$ cat config.mk
export PLATFORM = ihp-sg13g2
export DESIGN_NAME = chip8_draw_ctrl
export DESIGN_NICKNAME = d
export VERILOG_FILES = /design/src/rtl/chip8_pkg.sv /design/src/rtl/chip8_sprite_split.sv /design/src/rtl/chip8_draw_ctrl.sv
export SDC_FILE = /design/constraint.sdc
export NUM_CORES = 1
export LEC_CHECK = 0
export ABC_CLOCK_PERIOD_IN_PS = 2000
export BUFFER_PORTS_ARGS = -buffer_cell sg13g2_buf_2
export CELL_PAD_IN_SITES_DETAIL_PLACEMENT = 2
export CELL_PAD_IN_SITES_GLOBAL_PLACEMENT = 2
export CORE_MARGIN = 20
export CORE_UTILIZATION = 37
export DETAILED_ROUTE_END_ITERATION = 10
export GPL_ROUTABILITY_DRIVEN = 0
export PLACE_DENSITY_LB_ADDON = 0.1
export REMOVE_ABC_BUFFERS = 1
export SETUP_SLACK_MARGIN = 0.4
export SLEW_MARGIN = 20
export SYNTH_ARGS = -nofsm -noshare
export SYNTH_HDL_FRONTEND = slang
export SYNTH_SLANG_ARGS = --single-unit
$ cat constraint.sdc
create_clock -name clk -period 2 [get_ports clk]
set_input_delay 0.3 -clock clk [delete_from_list [all_inputs] [get_ports clk]]
set_output_delay 0.3 -clock clk [all_outputs]
set_load 0.01 [all_outputs]
$ cat src/rtl/chip8_pkg.sv
// Shared types and constants for the CHIP-8 draw controller.
package chip8_pkg;

  localparam int unsigned FB_W             = 64;
  localparam int unsigned FB_H             = 32;
  localparam int unsigned FB_BYTES_PER_ROW = 8;
  localparam int unsigned MEM_AW_DEF       = 12;
  localparam int unsigned FB_AW_DEF        = 8;

  typedef enum logic [2:0] {
    ST_IDLE,
    ST_CLR,
    ST_FETCH,
    ST_RDL,
    ST_RDR,
    ST_WRL,
    ST_WRR,
    ST_DONE
  } state_e;

endpackage

$ cat src/rtl/chip8_sprite_split.sv
// Splits one sprite byte across the two framebuffer bytes it overlaps.
module chip8_sprite_split
  import chip8_pkg::*;
(
  input  logic [7:0] spr_i,
  input  logic [2:0] sh_i,
  output logic [7:0] left_o,
  output logic [7:0] right_o
);

  logic [15:0] wide;

  // Shift the byte into a 16-bit window; the top half lands in the left byte.
  always_comb begin
    wide    = {spr_i, 8'h00} >> sh_i;
    left_o  = wide[15:8];
    right_o = wide[7:0];
  end

endmodule

$ cat src/rtl/chip8_draw_ctrl.sv
// CHIP-8 DXYN / 00E0 sequencer: fetches sprite rows, XORs them into the
// framebuffer byte-wise and reports VF. Optional clip mode: CHIP8_CLIP_EN.
module chip8_draw_ctrl
  import chip8_pkg::*;
#(
  parameter int unsigned MEM_AW = MEM_AW_DEF,
  parameter int unsigned FB_AW  = FB_AW_DEF
) (
  input  logic              clk,
  input  logic              reset,
  input  logic              cmd_valid,
  output logic              cmd_ready,
  input  logic              cmd_clear,
  input  logic [7:0]        cmd_x,
  input  logic [7:0]        cmd_y,
  input  logic [3:0]        cmd_n,
  input  logic [MEM_AW-1:0] cmd_i,
  output logic              mem_rd,
  output logic [MEM_AW-1:0] mem_addr,
  input  logic [7:0]        mem_rdata,
  output logic              fb_rd,
  output logic              fb_we,
  output logic [FB_AW-1:0]  fb_addr,
  output logic [7:0]        fb_wdata,
  input  logic [7:0]        fb_rdata,
  output logic              done,
  output logic              collision
);

  state_e            state_q;
  logic [5:0]        x0_q;
  logic [4:0]        y0_q;
  logic [3:0]        n_q;
  logic [3:0]        r_q;
  logic [MEM_AW-1:0] i_q;
  logic [7:0]        spr_q;
  logic              coll_q;

  logic              ready_q;
  logic              mem_rd_q;
  logic [MEM_AW-1:0] mem_addr_q;
  logic              fb_rd_q;
  logic              fb_we_q;
  logic [FB_AW-1:0]  fb_addr_q;
  logic [7:0]        fb_wdata_q;
  logic              done_q;
  logic              collision_q;

  logic [2:0]        sh_c;
  logic [2:0]        byte_l_c;
  logic [2:0]        byte_r_c;
  logic [4:0]        row_c;
  logic [3:0]        r_nxt_c;
  logic              last_row_c;
  logic [FB_AW-1:0]  addr_l_c;
  logic [FB_AW-1:0]  addr_r_c;
  logic [7:0]        mask_l_c;
  logic [7:0]        mask_r_c;
  logic              has_right_c;
  logic [3:0]        n_d;
  logic              unused_bits;

  // Row/byte geometry of the current sprite row.
  assign sh_c       = x0_q[2:0];
  assign byte_l_c   = x0_q[5:3];
  assign byte_r_c   = byte_l_c + 3'd1;
  assign row_c      = y0_q + 5'(r_q);
  assign r_nxt_c    = r_q + 4'd1;
  assign last_row_c = (r_nxt_c >= n_q);
  assign addr_l_c   = FB_AW'({row_c, byte_l_c});
  assign addr_r_c   = FB_AW'({row_c, byte_r_c});
  assign unused_bits = ^{cmd_x[7:6], cmd_y[7:5]};

`ifdef CHIP8_CLIP_EN
  logic [5:0] rows_avail_c;
  // Rows falling off the bottom are dropped up front; right byte dropped at column 7.
  assign rows_avail_c = 6'(FB_H) - {1'b0, cmd_y[4:0]};
  assign n_d          = ({2'b00, cmd_n} > rows_avail_c) ? 4'(rows_avail_c) : cmd_n;
  assign has_right_c  = (sh_c != 3'd0) && (byte_l_c != 3'd7);
`else
  // Wrap mode: every row is drawn and the right byte wraps within the row.
  assign n_d          = cmd_n;
  assign has_right_c  = (sh_c != 3'd0);
`endif

  chip8_sprite_split u_split (
    .spr_i   (spr_q),
    .sh_i    (sh_c),
    .left_o  (mask_l_c),
    .right_o (mask_r_c)
  );

  // Sequencer with registered strobes; outputs are set on entry to each state.
  always_ff @(posedge clk) begin
    if (reset) begin
      state_q     <= ST_IDLE;
      x0_q        <= '0;
      y0_q        <= '0;
      n_q         <= '0;
      r_q         <= '0;
      i_q         <= '0;
      spr_q       <= '0;
      coll_q      <= 1'b0;
      ready_q     <= 1'b1;
      mem_rd_q    <= 1'b0;
      mem_addr_q  <= '0;
      fb_rd_q     <= 1'b0;
      fb_we_q     <= 1'b0;
      fb_addr_q   <= '0;
      fb_wdata_q  <= '0;
      done_q      <= 1'b0;
      collision_q <= 1'b0;
    end else begin
      mem_rd_q    <= 1'b0;
      fb_rd_q     <= 1'b0;
      fb_we_q     <= 1'b0;
      done_q      <= 1'b0;
      collision_q <= 1'b0;
      case (state_q)
        ST_IDLE: begin
          if (cmd_valid) begin
            x0_q    <= cmd_x[5:0];
            y0_q    <= cmd_y[4:0];
            n_q     <= n_d;
            i_q     <= cmd_i;
            r_q     <= '0;
            coll_q  <= 1'b0;
            ready_q <= 1'b0;
            if (cmd_clear) begin
              state_q    <= ST_CLR;
              fb_we_q    <= 1'b1;
              fb_addr_q  <= '0;
              fb_wdata_q <= 8'h00;
            end else if (n_d == 4'd0) begin
              state_q <= ST_DONE;
              done_q  <= 1'b1;
            end else begin
              state_q    <= ST_FETCH;
              mem_rd_q   <= 1'b1;
              mem_addr_q <= cmd_i;
            end
          end
        end
        ST_CLR: begin
          if (&fb_addr_q) begin
            state_q     <= ST_DONE;
            done_q      <= 1'b1;
            collision_q <= coll_q;
          end else begin
            fb_we_q   <= 1'b1;
            fb_addr_q <= fb_addr_q + FB_AW'(1);
          end
        end
        ST_FETCH: begin
          state_q   <= ST_RDL;
          fb_rd_q   <= 1'b1;
          fb_addr_q <= addr_l_c;
        end
        ST_RDL: begin
          state_q   <= ST_RDR;
          spr_q     <= mem_rdata;
          fb_rd_q   <= has_right_c;
          fb_addr_q <= has_right_c ? addr_r_c : addr_l_c;
        end
        ST_RDR: begin
          // Old left byte is on fb_rdata now.
          state_q    <= ST_WRL;
          fb_we_q    <= 1'b1;
          fb_addr_q  <= addr_l_c;
          fb_wdata_q <= fb_rdata ^ mask_l_c;
          coll_q     <= coll_q | (|(fb_rdata & mask_l_c));
        end
        ST_WRL: begin
          if (has_right_c) begin
            // Old right byte is on fb_rdata now.
            state_q    <= ST_WRR;
            fb_we_q    <= 1'b1;
            fb_addr_q  <= addr_r_c;
            fb_wdata_q <= fb_rdata ^ mask_r_c;
            coll_q     <= coll_q | (|(fb_rdata & mask_r_c));
          end else if (last_row_c) begin
            state_q     <= ST_DONE;
            done_q      <= 1'b1;
            collision_q <= coll_q;
          end else begin
            state_q    <= ST_FETCH;
            r_q        <= r_nxt_c;
            mem_rd_q   <= 1'b1;
            mem_addr_q <= i_q + MEM_AW'(r_nxt_c);
          end
        end
        ST_WRR: begin
          if (last_row_c) begin
            state_q     <= ST_DONE;
            done_q      <= 1'b1;
            collision_q <= coll_q;
          end else begin
            state_q    <= ST_FETCH;
            r_q        <= r_nxt_c;
            mem_rd_q   <= 1'b1;
            mem_addr_q <= i_q + MEM_AW'(r_nxt_c);
          end
        end
        ST_DONE: begin
          state_q <= ST_IDLE;
          ready_q <= 1'b1;
        end
        default: begin
          state_q <= ST_IDLE;
          ready_q <= 1'b1;
        end
      endcase
    end
  end

  // Ready is held low for the whole time reset is asserted.
  assign cmd_ready = ready_q & ~reset;
  assign mem_rd    = mem_rd_q;
  assign mem_addr  = mem_addr_q;
  assign fb_rd     = fb_rd_q;
  assign fb_we     = fb_we_q;
  assign fb_addr   = fb_addr_q;
  assign fb_wdata  = fb_wdata_q;
  assign done      = done_q;
  assign collision = collision_q;

endmodule

### Yosys cells after proc, flatten, opt, wreduce, memory -nomap -nowiden

Index checks and enable logic that the tools add are counted.

| word-level totals | value |
|---|---|
| bits of input ports | 52 |
| output and inout bits | 34 |
| flip-flop bits (word level) | 77 |

| cells by class | value |
|---|---|
| shifts and indexed selects | 1 |
| add/sub/neg operators | 5 |
| eq/ne operators | 15 |
| bitwise logic cells | 8 |
| reduce and logical (&&, ||, !) cells | 19 |
| $lt $le $gt $ge | 1 |
| multiplexer cells | 52 |

Operator list:

| operator | number |
|---|---|
| two-way mux 12 bit | 5 |
| two-way mux 8 bit | 5 |
| one-hot mux 8 bit (5 select lines) | 1 |
| one-hot mux 12 bit (3 select lines) | 1 |
| one-hot mux 3 bit (8 select lines) | 1 |
| one-hot mux 8 bit (3 select lines) | 1 |
| two-way mux 3 bit | 7 |
| two-way mux 1 bit | 20 |
| AND 8 bit | 2 |
| inequality test 2 bit (second input constant) | 8 |
| OR reduction 8 bit | 2 |
| >> shifter 16 x 3 -> 16 bit | 1 |
| bitwise XOR 8 bit | 2 |
| adder 12 x 4 -> 12 bit | 1 |
| == test 3 bit (second input constant) | 4 |
| two-way mux 4 bit | 3 |
| one-hot mux 4 bit (3 select lines) | 1 |
| AND reduction 5 bit | 2 |
| one-hot mux 1 bit (3 select lines) | 3 |
| nonzero test 3 bit | 3 |
| adder 8 x 1 -> 8 bit (second input constant) | 1 |
| one-hot mux 1 bit (4 select lines) | 2 |
| AND reduction 8 bit | 1 |
| == test 3 x 2 -> 1 bit (second input constant) | 2 |
| other kinds (17) | 22 |

### Longest topological paths before layout

Gate-level depths: netlist of the first run.

| depth | value |
|---|---|
| depth after elaboration | 6 |
| gate-level depth with buffers | 11 |

### Cells and area by module

Synthesis of the first run repeated with hierarchy kept, for this count alone.

| second synthesis, totals | value |
|---|---|
| cell total of the unflattened synthesis | 685 |
| area, all modules | 9677.2 µm² |

Modules (own cells, without submodules):

| module | area an instance (µm²) | times used | cells each |
|---|---|---|---|
| chip8_draw_ctrl | 9015.1 | 1 | 628 |
| chip8_sprite_split | 662.1 | 1 | 57 |

### Worst setup path before layout of the first run

Ideal clock, no wire load.

| path | value |
|---|---|
| path kind | reg2reg |
| from | reg r_q[1] |
| to | reg mem_addr_q[10], in the netlist mem_addr[10] |
| setup slack | 613 ps |
| library setup time | 128 ps |
| clock period less this slack | 1387 ps |
| arrival | 1259 ps |
| cell stages (with the launch flop) | 12 |
| path through | dfrbpq_1 buf_8 nand3_1 xnor2_1 buf_2 nor3_2 a22oi_1 o21ai_1 buf_8 nand3_1 buf_4 o21ai_1 |

| on the way | value |
|---|---|
| cells in the longest elaborated chain, start to end | 5 |

RTL lines:

| item | line | RTL |
|---|---|---|
| from (decl) | chip8_draw_ctrl.sv:34 | `logic [3:0] r_q;` |
| from (signal assigned) | chip8_draw_ctrl.sv:187 | `r_q <= r_nxt_c;` |
| from (signal assigned) | chip8_draw_ctrl.sv:199 | `r_q <= r_nxt_c;` |
| adder 4 x 1 -> 4 bit (*) | chip8_draw_ctrl.sv:68 | `assign r_nxt_c = r_q + 4'd1;` |
| adder 12 x 4 -> 12 bit / greater-or-equal comparator 4 bit (equally long branches) | chip8_draw_ctrl.sv:189, chip8_draw_ctrl.sv:201, chip8_draw_ctrl.sv:69 |  |
| two-way mux 12 bit (*) | chip8_draw_ctrl.sv:181, chip8_draw_ctrl.sv:193 |  |
| two-way mux 12 bit | chip8_draw_ctrl.sv:174 | `if (has_right_c) begin` |
| one-hot mux 12 bit (3 select lines) (*) | chip8_draw_ctrl.sv:119 | `case (state_q)` |
| to (signal assigned) | chip8_draw_ctrl.sv:140 | `mem_addr_q <= cmd_i;` |
| to (signal assigned) | chip8_draw_ctrl.sv:189 | `mem_addr_q <= i_q + MEM_AW'(r_nxt_c);` |
| to (signal assigned) | chip8_draw_ctrl.sv:201 | `mem_addr_q <= i_q + MEM_AW'(r_nxt_c);` |
| to (decl) | chip8_draw_ctrl.sv:41 | `logic [MEM_AW-1:0] mem_addr_q;` |

Every way passes the cells marked *; elsewhere a longest branch is shown, timed or not. The select of a mux whose other input is x is not followed.
A chain may end at the register's enable or synchronous reset.

### Worst setup path in the final report of the first run

| path | value |
|---|---|
| from | reg r_q[0] |
| to | reg r_q[1] |

| on the way | value |
|---|---|
| cells in the longest elaborated chain, start to end | 5 |

RTL lines:

| item | line | RTL |
|---|---|---|
| adder 4 x 1 -> 4 bit (*) | chip8_draw_ctrl.sv:68 |  |
| greater-or-equal comparator 4 bit | chip8_draw_ctrl.sv:69 | `assign last_row_c = (r_nxt_c >= n_q);` |
| two-way mux 4 bit (*) | chip8_draw_ctrl.sv:181, chip8_draw_ctrl.sv:193 |  |
| two-way mux 4 bit | chip8_draw_ctrl.sv:174 |  |
| one-hot mux 4 bit (3 select lines) (*) | chip8_draw_ctrl.sv:119 |  |

Marked as above.

==> metrics.cfg, run 1 <==
[timing]
tightestPinTransition_ps = 406
hold_violations = 0
rsz0062_at_grt = true
slew-limit-headroom_pct = 83.8
final_max_slew_viol_count = 0
drv_fanout = 1
post-route-period-util_pct = 82.3
finalCriticalPeriod_ps = 1650
fmax_mhz = 607
worst_hold_slack_ps = 174
setup_viol = 0
skew_ps = 6.37

[yosys]
ys_seq_area_share_pct = 40.9
synthDominantCellAreaShare_pct = 40.9
ys.flop_type = dfrbpq_1
yosysUniqueCellTypes = 35
syn_area_mm2 = 0.00923
synth_top_cell_by_area = dfrbpq_1
synth_xor_area_share_pct = 4.72
post_synth_inst_count = 643
synthSimpleGateAreaFrac_pct = 25.1
synth_compound_area_share_pct = 18.0
avgSynthCellArea_um2 = 14.4
synth_mux_area_share_pct = 4.33
synth_comb_area_leader = simple AND/OR/NAND/NOR gates
synth_seq_cells = 77
yosys_warnings = 1
synthTopCellsByArea = dfrbpq_1, nand2_1, a21oi_1

[cts]
numClockSinks = 77
cts_tree = done
clock_path_buffers = 2
insertion_delay_ps = 300
clockRootBuffer = buf_8
path_clk_slew_ps = 30
htreeDepth = 4
numCtsBuffers = 17

[critical_path]
crit_required_ps = 2170
path_max_fanout = 7
r2r_setup_slack_ps = 350
crit_chain = nand3_1 -> xnor2_1 -> buf_1 -> nor3_2 -> a22oi_1 -> o21ai_1 -> buf_2 -> nand3_1 -> buf_2 -> buf_1 -> o21ai_1
cpMaxStageDelayCell = dfrbpq_2
worstSetupStartpointType = flop
critical_path.top_delay_family = buffers and inverters
cp-end-kind = flop
critPathKind = flop to flop
crit_buf_inv = 4
crit_path_max_incr_delay_ps = 240
cp_data_arrival_time_ps = 1820

[final_layout]
layout-drive-gt1-share_pct = 16.0
multi_input_area_mm2 = 0.00485
area_delta_synth_final_pct = 24.5
antenna_cells = 0
final_common_cell = nand2_1
nFillCells = 1671
nets = 903
final_cell_mix = nand2_1, buf_2, tiehi
ff_latch_area_mm2 = 0.00378

[global_route]
grt_pass1_wl_mm = 35.9
antenna_found_initial = 0
grt_max_degree = 17
grt_pass1_vias = 5408
grtUsageTotal_pct = 7.97
grt_overflow = 0

[floorplanning]
die_y_um = 198
num_rows = 41
die-area_mm2 = 0.0392
die_width_um = 198
initial_core_util_pct = 37.8
num_tap_cells = 0
ios = 86
core_area_mm2 = 0.0244

[placement]
io_buffers = 80
hpwl_mm = 18.4

[detailed_routing]
wl_per_cell_um = 27.3
viasPerCell = 5.76
drc = 0
dr.pass1.iters = 4
ant_nets = 0
routed_wl_mm = 23.3
first_iter_violations = 228
num_vias = 4908

[power]
leakagePower_nw = 836
p_per_area_mw_per_mm2 = 415
power_w = 0.00477
peakVddDrop_mv = 6.41

[outcome]
status = finished, violations left
violations = max-fanout violations

[hold_path]
hp-class = input pin to flop

[flow_run]
drv_cap = 0

cells in the mapped netlist, types with 2 or more instances:
| master | number |
|---|---|
| or2_1 | 6 |
| a221oi_1 | 7 |
| buf_4 | 6 |
| a21oi_1 | 71 |
| xor2_1 | 10 |
| a22oi_1 | 28 |
| nor3_1 | 9 |
| nor2b_1 | 9 |
| buf_8 | 6 |
| nand2_1 | 114 |
| dfrbpq_1 | 77 |
| xnor2_1 | 20 |
| and2_1 | 17 |
| nand3_1 | 31 |
| nand4_1 | 10 |
| inv_1 | 15 |
| mux2_1 | 22 |
| o21ai_1 | 48 |
| nor3_2 | 2 |
| nor2_1 | 44 |
| and3_1 | 6 |
| buf_2 | 6 |
| and4_1 | 4 |
| buf_1 | 34 |
| a21o_1 | 13 |
| nor4_1 | 3 |
| nand2b_1 | 15 |
| nand3b_1 | 3 |
metal layers:
| layer | routed length (µm) | global-route usage, % |
|---|---|---|
| Metal5 | 0 | 0 |
| Metal2 | 13300 | 20.7 |
| Metal4 | 244 | 0.0114 |
| Metal3 | 9770 | 12.1 |
tightest hold or removal path, delay by kind of cell:
kind | cells | cell delay (ps)
compound gates | 1 | 50
buf+inv | 1 | 60
simple gates | 1 | 30
state kept, by name, summed over array words and instances, names as in the netlist:
name,count
spr_q,8
coll_q,1
done,1
fb_we,1
n_q,4
y0_q,5
r_q,4
fb_rd,1
mem_rd,1
i_q,12
fb_wdata,8
x0_q,6
mem_addr,12
state_q,3
collision,1
fb_addr,8
ready_q,1
final cells by class:
class / count / area share (%)
Multi-Input combinational cell: 496 / 42.2
Sequential cell: 77 / 32.9
Timing Repair Buffer: 165 / 12.5
Clock buffer: 17 / 6.52
Tie cell: 77 / 4.86
Inverter: 17 / 0.869
Clock inverter: 3 / 0.142
kinds of logic (layout without fill, tap and decap cells):
kind of cell / count (synthesis) / in the layout
simple gates: 276 / 276
compound gates: 168 / 168
flops: 77 / 77
buf+inv: 69 / 202
xor+xnor: 30 / 30
mux: 22 / 22
other cells: 1 / 77
per-stage QoR:
step / worst slack [ps] / instances / TNS [ps] / util (%) / cell area [µm²]
2_1_floorplan: -211 / 667 / -1790 / - / 9250
3_3_place_gp: 320 / 808 / 0 / 42.7 / 10400
3_5_place_dp: 258 / 808 / 0 / 42.7 / 10400
4_1_cts: 401 / 836 / 0 / 46.2 / 11300
5_1_grt: 288 / 852 / 0 / 47.1 / 11500
6_report: 353 / 852 / 0 / 47.1 / 11500
final timing paths:
| kind | start | to | cells after the start |
|---|---|---|---|
| max | r_q[0] | r_q[1] | 11 |
| max reg2reg | r_q[0] | r_q[1] | 11 |
| min reg2reg | coll_q | collision | 2 |
| min | mem_rdata[2] | spr_q[2] | 3 |
where the power goes:
group          internal, W  switching [W]
Combinational     0.000286       0.000444
Sequential         0.00224      0.0000670
Clock              0.00120       0.000530
repair_timing:
item                                    4_1_cts  5_1_grt
hold buffers                                  0        0
pin swaps                                     5       11
endpoints found under the setup margin       23       54
resized for setup                             9       20
setup buffers                                 8       16
(Power assumes the default switching activity.)
==> run 2: changes to the inputs <==
- ABC_CLOCK_PERIOD_IN_PS: 2000 -> 1750
- clock period: 2 -> 1.75 ns (I/O delays scaled with it)
==> run 2 against run 1 <==
Effect of this change: the run still ends with max-fanout violations unresolved; hold slack worse by 44 ps; fmax is 5.1% higher; global-route usage is 0.48 points higher; critical path type unchanged; critical endpoint is now r_q[3]; highest routed layer unchanged.
==> metrics.cfg, run 2 (synthesis results as in run 1) <==
[timing]
finalCriticalPeriod_ps = 1570
worst_hold_slack_ps = 131
setup_viol = 0
post-route-period-util_pct = 89.5
finalSetupTns_ps = 0
setup_ws_ps = 184
rsz0062_at_grt = true
tightestPinTransition_ps = 399
drv_fanout = 1
hold_violations = 0
slew-limit-headroom_pct = 84.1
skew_ps = 9.43
final_max_slew_viol_count = 0
fmax_mhz = 639

[detailed_routing]
wl_per_cell_um = 28.0
first_iter_violations = 188
viasPerCell = 5.80
num_vias = 5140
dr.pass1.iters = 4
drc = 0
routed_wl_mm = 24.8
ant_nets = 0

[floorplanning]
core_area_mm2 = 0.0244
initial_core_util_pct = 37.8
num_rows = 41
num_tap_cells = 0
die_y_um = 198
ios = 86
die_width_um = 198
die-area_mm2 = 0.0392

[critical_path]
cp_data_arrival_time_ps = 1740
critical_path.top_delay_family = buffers and inverters
worst-path-stages = 13
crit_buf_inv = 6
rr_worst_depth = 13
cp-end-kind = flop
r2r_setup_slack_ps = 180
crit_required_ps = 1920
worstSetupStartpointType = flop
critPathKind = flop to flop
path_common_cell = buf_2
cpMaxStageDelayCell = dfrbpq_2
crit_chain = buf_2 -> nor2b_2 -> o21ai_1 -> a221oi_1 -> buf_2 -> buf_1 -> a22oi_1 -> o21ai_1 -> buf_2 -> nand3_1 -> buf_2 -> buf_8 -> o21ai_1
path_max_fanout = 5
crit_path_max_incr_delay_ps = 200

[placement]
place_ws_ps = 76.1
dpl.cell_count = 816
io_buffers = 80
hpwl_mm = 18.8

[power]
peakVddDrop_mv = 12.2
p_per_area_mw_per_mm2 = 462
leakagePower_nw = 817

[flow_run]
drv_cap = 0

[global_route]
antenna_found_initial = 0
grt_pass1_wl_mm = 38.1
grt_overflow = 0
grt_max_degree = 17
grt_pass1_vias = 5562
grtUsageTotal_pct = 8.45

[cts]
clockRootBuffer = buf_8
cts_tree = done
htreeDepth = 4
numCtsBuffers = 17
clock_path_buffers = 2
insertion_delay_ps = 300
numClockSinks = 77
path_clk_slew_ps = 30

[final_layout]
final_cell_mix = buf_2, nand2_1, tiehi
area_delta_synth_final_pct = 30.7
multi_input_area_mm2 = 0.00496
antenna_cells = 0
layout-drive-gt1-share_pct = 22.8
final_common_cell = buf_2
nets = 937
ff_latch_area_mm2 = 0.00380
layout.cells.non_filler = 886
nFillCells = 1632

[hold_path]
hp-class = input pin to flop
hold_path_depth = 3

[outcome]
status = finished, violations left
violations = max-fanout violations

[run 2: cell count changes in the layout (fill, tap and decap cells not counted), moves of 6 or more]
cell,previous run,this run
buf_2,94,109
a21oi_1,70,63
nand2_1,113,107
a21oi_2,2,9
buf_4,5,13
buf_8,3,10
dfrbpq_1,73,64
dfrbpq_2,4,13
nand2_2,1,7
[run 2: tightest hold or removal path, stage by stage]
cell	delay [ps]
buf_2	60
nand2_1	30
a21oi_1	50
[run 2: metrics by stage]
step	utilization (%)	cell area [µm²]	power (W)
global placement	43.0	10500	0.00343
global route	49.4	12100	0.00580
floorplan	-	9250	0.00311
finish	49.4	12100	0.00557
CTS	47.8	11700	0.00554
detailed placement	43.0	10500	0.00347
[run 2: report_power, final]
group | switching (W) | total (W) | internal (W)
clock network | 0.000610 | 0.00198 | 0.00137
logic | 0.000540 | 0.000947 | 0.000407
registers | 0.0000794 | 0.00264 | 0.00256
total | 0.00123 | 0.00557 | 0.00434
[run 2: area by class of cell]
| cell class | count | share of cell area, % |
|---|---|---|
| Tie cell | 77 | 4.63 |
| Sequential cell | 77 | 31.5 |
| Multi-Input combinational cell | 496 | 41.1 |
| Clock inverter | 3 | 0.135 |
| Clock buffer | 17 | 6.21 |
| Inverter | 17 | 0.842 |
| Timing Repair Buffer | 199 | 15.6 |
[run 2: repair_timing]
item / CTS / global route
hold buffers: 0 / 0
gates resized for setup: 54 / 52
pin swaps: 24 / 26
setup buffers: 28 / 22
endpoints found under the setup margin: 62 / 63
[run 2: path summary, 6_finish.rpt]
| path | startpoint | endpoint |
|---|---|---|
| min | mem_rdata[5] | spr_q[5] |
| max | r_q[2] | r_q[3] |
| max reg2reg | r_q[2] | r_q[3] |
| min reg2reg | fb_wdata[5] | fb_wdata[5] |
[run 2: routing by layer]
metal	global-route usage [%]	routed length [µm]	vias up	share of wire [%]
Metal1	-	-	2686	-
Metal2	22.2	14100	2384	57
Metal3	12.7	10200	70	41
Metal4	0	504	0	2.0
Metal5	0	0	-	0
==> run 3: changes to the inputs <==
- CAP_MARGIN: default -> 0
- SETUP_SLACK_MARGIN: 0.4 -> default
==> run 3 against run 2 <==
Effect of this change: highest routed layer unchanged; clock power barely moved; largest power group unchanged; register-to-register slack got worse by 80 ps; core utilization is 3.1 points lower; flip-flop and latch count did not move; the flow still finishes with violations (max-fanout violations); combinational power decreased by 14%.
==> metrics.cfg, run 3 (synthesis results as in run 1) <==
[timing]
post-route-period-util_pct = 93.9
hold_violations = 0
tightestPinTransition_ps = 391
setup_viol = 0
drv_fanout = 1
skew_ps = 7.73
fmax_mhz = 609
slew-limit-headroom_pct = 84.4
worst_hold_slack_ps = 131
final_max_slew_viol_count = 0
finalCriticalPeriod_ps = 1640

[final_layout]
layout.cells.non_filler = 838
nets = 889
antenna_cells = 0
nFillCells = 1687
final_cell_mix = nand2_1, buf_2, tiehi
final_common_cell = nand2_1
layout-drive-gt1-share_pct = 14.3
area_delta_synth_final_pct = 22.4

[critical_path]
worstSetupStartpointType = flop
cp-end-kind = flop
crit_required_ps = 1930
r2r_setup_slack_ps = 110
cp_data_arrival_time_ps = 1830
path_max_fanout = 7
critPathKind = flop to flop

[power]
leakagePower_nw = 845
peakVddDrop_mv = 17.1
p_per_area_mw_per_mm2 = 481

[flow_run]
drv_cap = 0

[detailed_routing]
first_iter_violations = 195
wl_per_cell_um = 27.8
viasPerCell = 5.85
routed_wl_mm = 23.3
ant_nets = 0
drc = 0
dr.pass1.iters = 4
num_vias = 4900

[cts]
clock_path_buffers = 2
path_clk_slew_ps = 30
clockRootBuffer = buf_8
ctsHoldBuffers = 0
cts_tree = done
insertion_delay_ps = 300
htreeDepth = 4
numClockSinks = 77
numCtsBuffers = 17

[floorplanning]
die-area_mm2 = 0.0392
initial_core_util_pct = 37.8
num_tap_cells = 0
die_y_um = 198
ios = 86
num_rows = 41
core_area_mm2 = 0.0244
die_width_um = 198

[placement]
dpl.cell_count = 816
hpwl_mm = 18.8
io_buffers = 80

[global_route]
grt_max_degree = 17
grt_pass1_vias = 5434
antenna_found_initial = 0
grt_overflow = 0
grt_pass1_wl_mm = 36.8
grtUsageTotal_pct = 8.11

[outcome]
status = finished, violations left
violations = max-fanout violations

[hold_path]
hp-class = input pin to flop

run 3: through the flow:
stage	TNS, ps	total power, W	utilization, %	instance area (µm²)	worst slack (ps)
final	0	0.00543	46.3	11300	107
after global routing	-22.5	0.00565	46.3	11300	-19.5
after global placement	0	0.00343	43.0	10500	141
after detailed placement	0	0.00347	43.0	10500	76.1
after CTS	0	0.00548	46.2	11300	45.5
after floorplan	-5790	0.00311	-	9250	-461
run 3: cell type report:
type | instances | area, µm² | area share, %
multi-input combinational | 496 | 4820 | 42.7
inverter | 17 | 99.8 | 0.883
timing repair buffer | 151 | 1280 | 11.3
tie | 77 | 559 | 4.95
sequential | 77 | 3780 | 33.4
clock buffer | 17 | 749 | 6.63
clock inverter | 3 | 16.3 | 0.145
run 3: path summary, 6_finish.rpt:
check / startpoint / to / depth (start not counted)
hold / removal: mem_rdata[5] / spr_q[5] / 3
hold reg to reg: coll_q / collision / 2
setup reg to reg: r_q[0] / mem_addr[5] / 10
setup / recovery: r_q[0] / mem_addr[5] / 10
run 3: worst max-delay path, stage by stage (launching register included):
cell      delay (ps)
dfrbpq_1         270
buf_2            170
o21ai_1           80
a221oi_1         150
buf_1            140
buf_2            120
nand4_1          180
a21o_1           150
nand3_1           50
and4_1           160
a21o_1            70
run 3: layer usage:
layer	vias to the layer above	track usage, %	wire, µm
Metal4	0	0	318
Metal5	-	0	0
Metal3	55	12.7	9950
Metal2	2255	20.7	13000
Metal1	2590	-	-
run 3: power by group:
part,switching [W],internal (W),total (W)
clock,0.000609,0.00137,0.00198
combinational,0.000499,0.000318,0.000817
sequential,0.0000779,0.00256,0.00263
run 3: timing repair:
action                                  CTS  global route
endpoints found under the setup margin    0            14
resized for setup                         0             8
setup buffers                             0             2
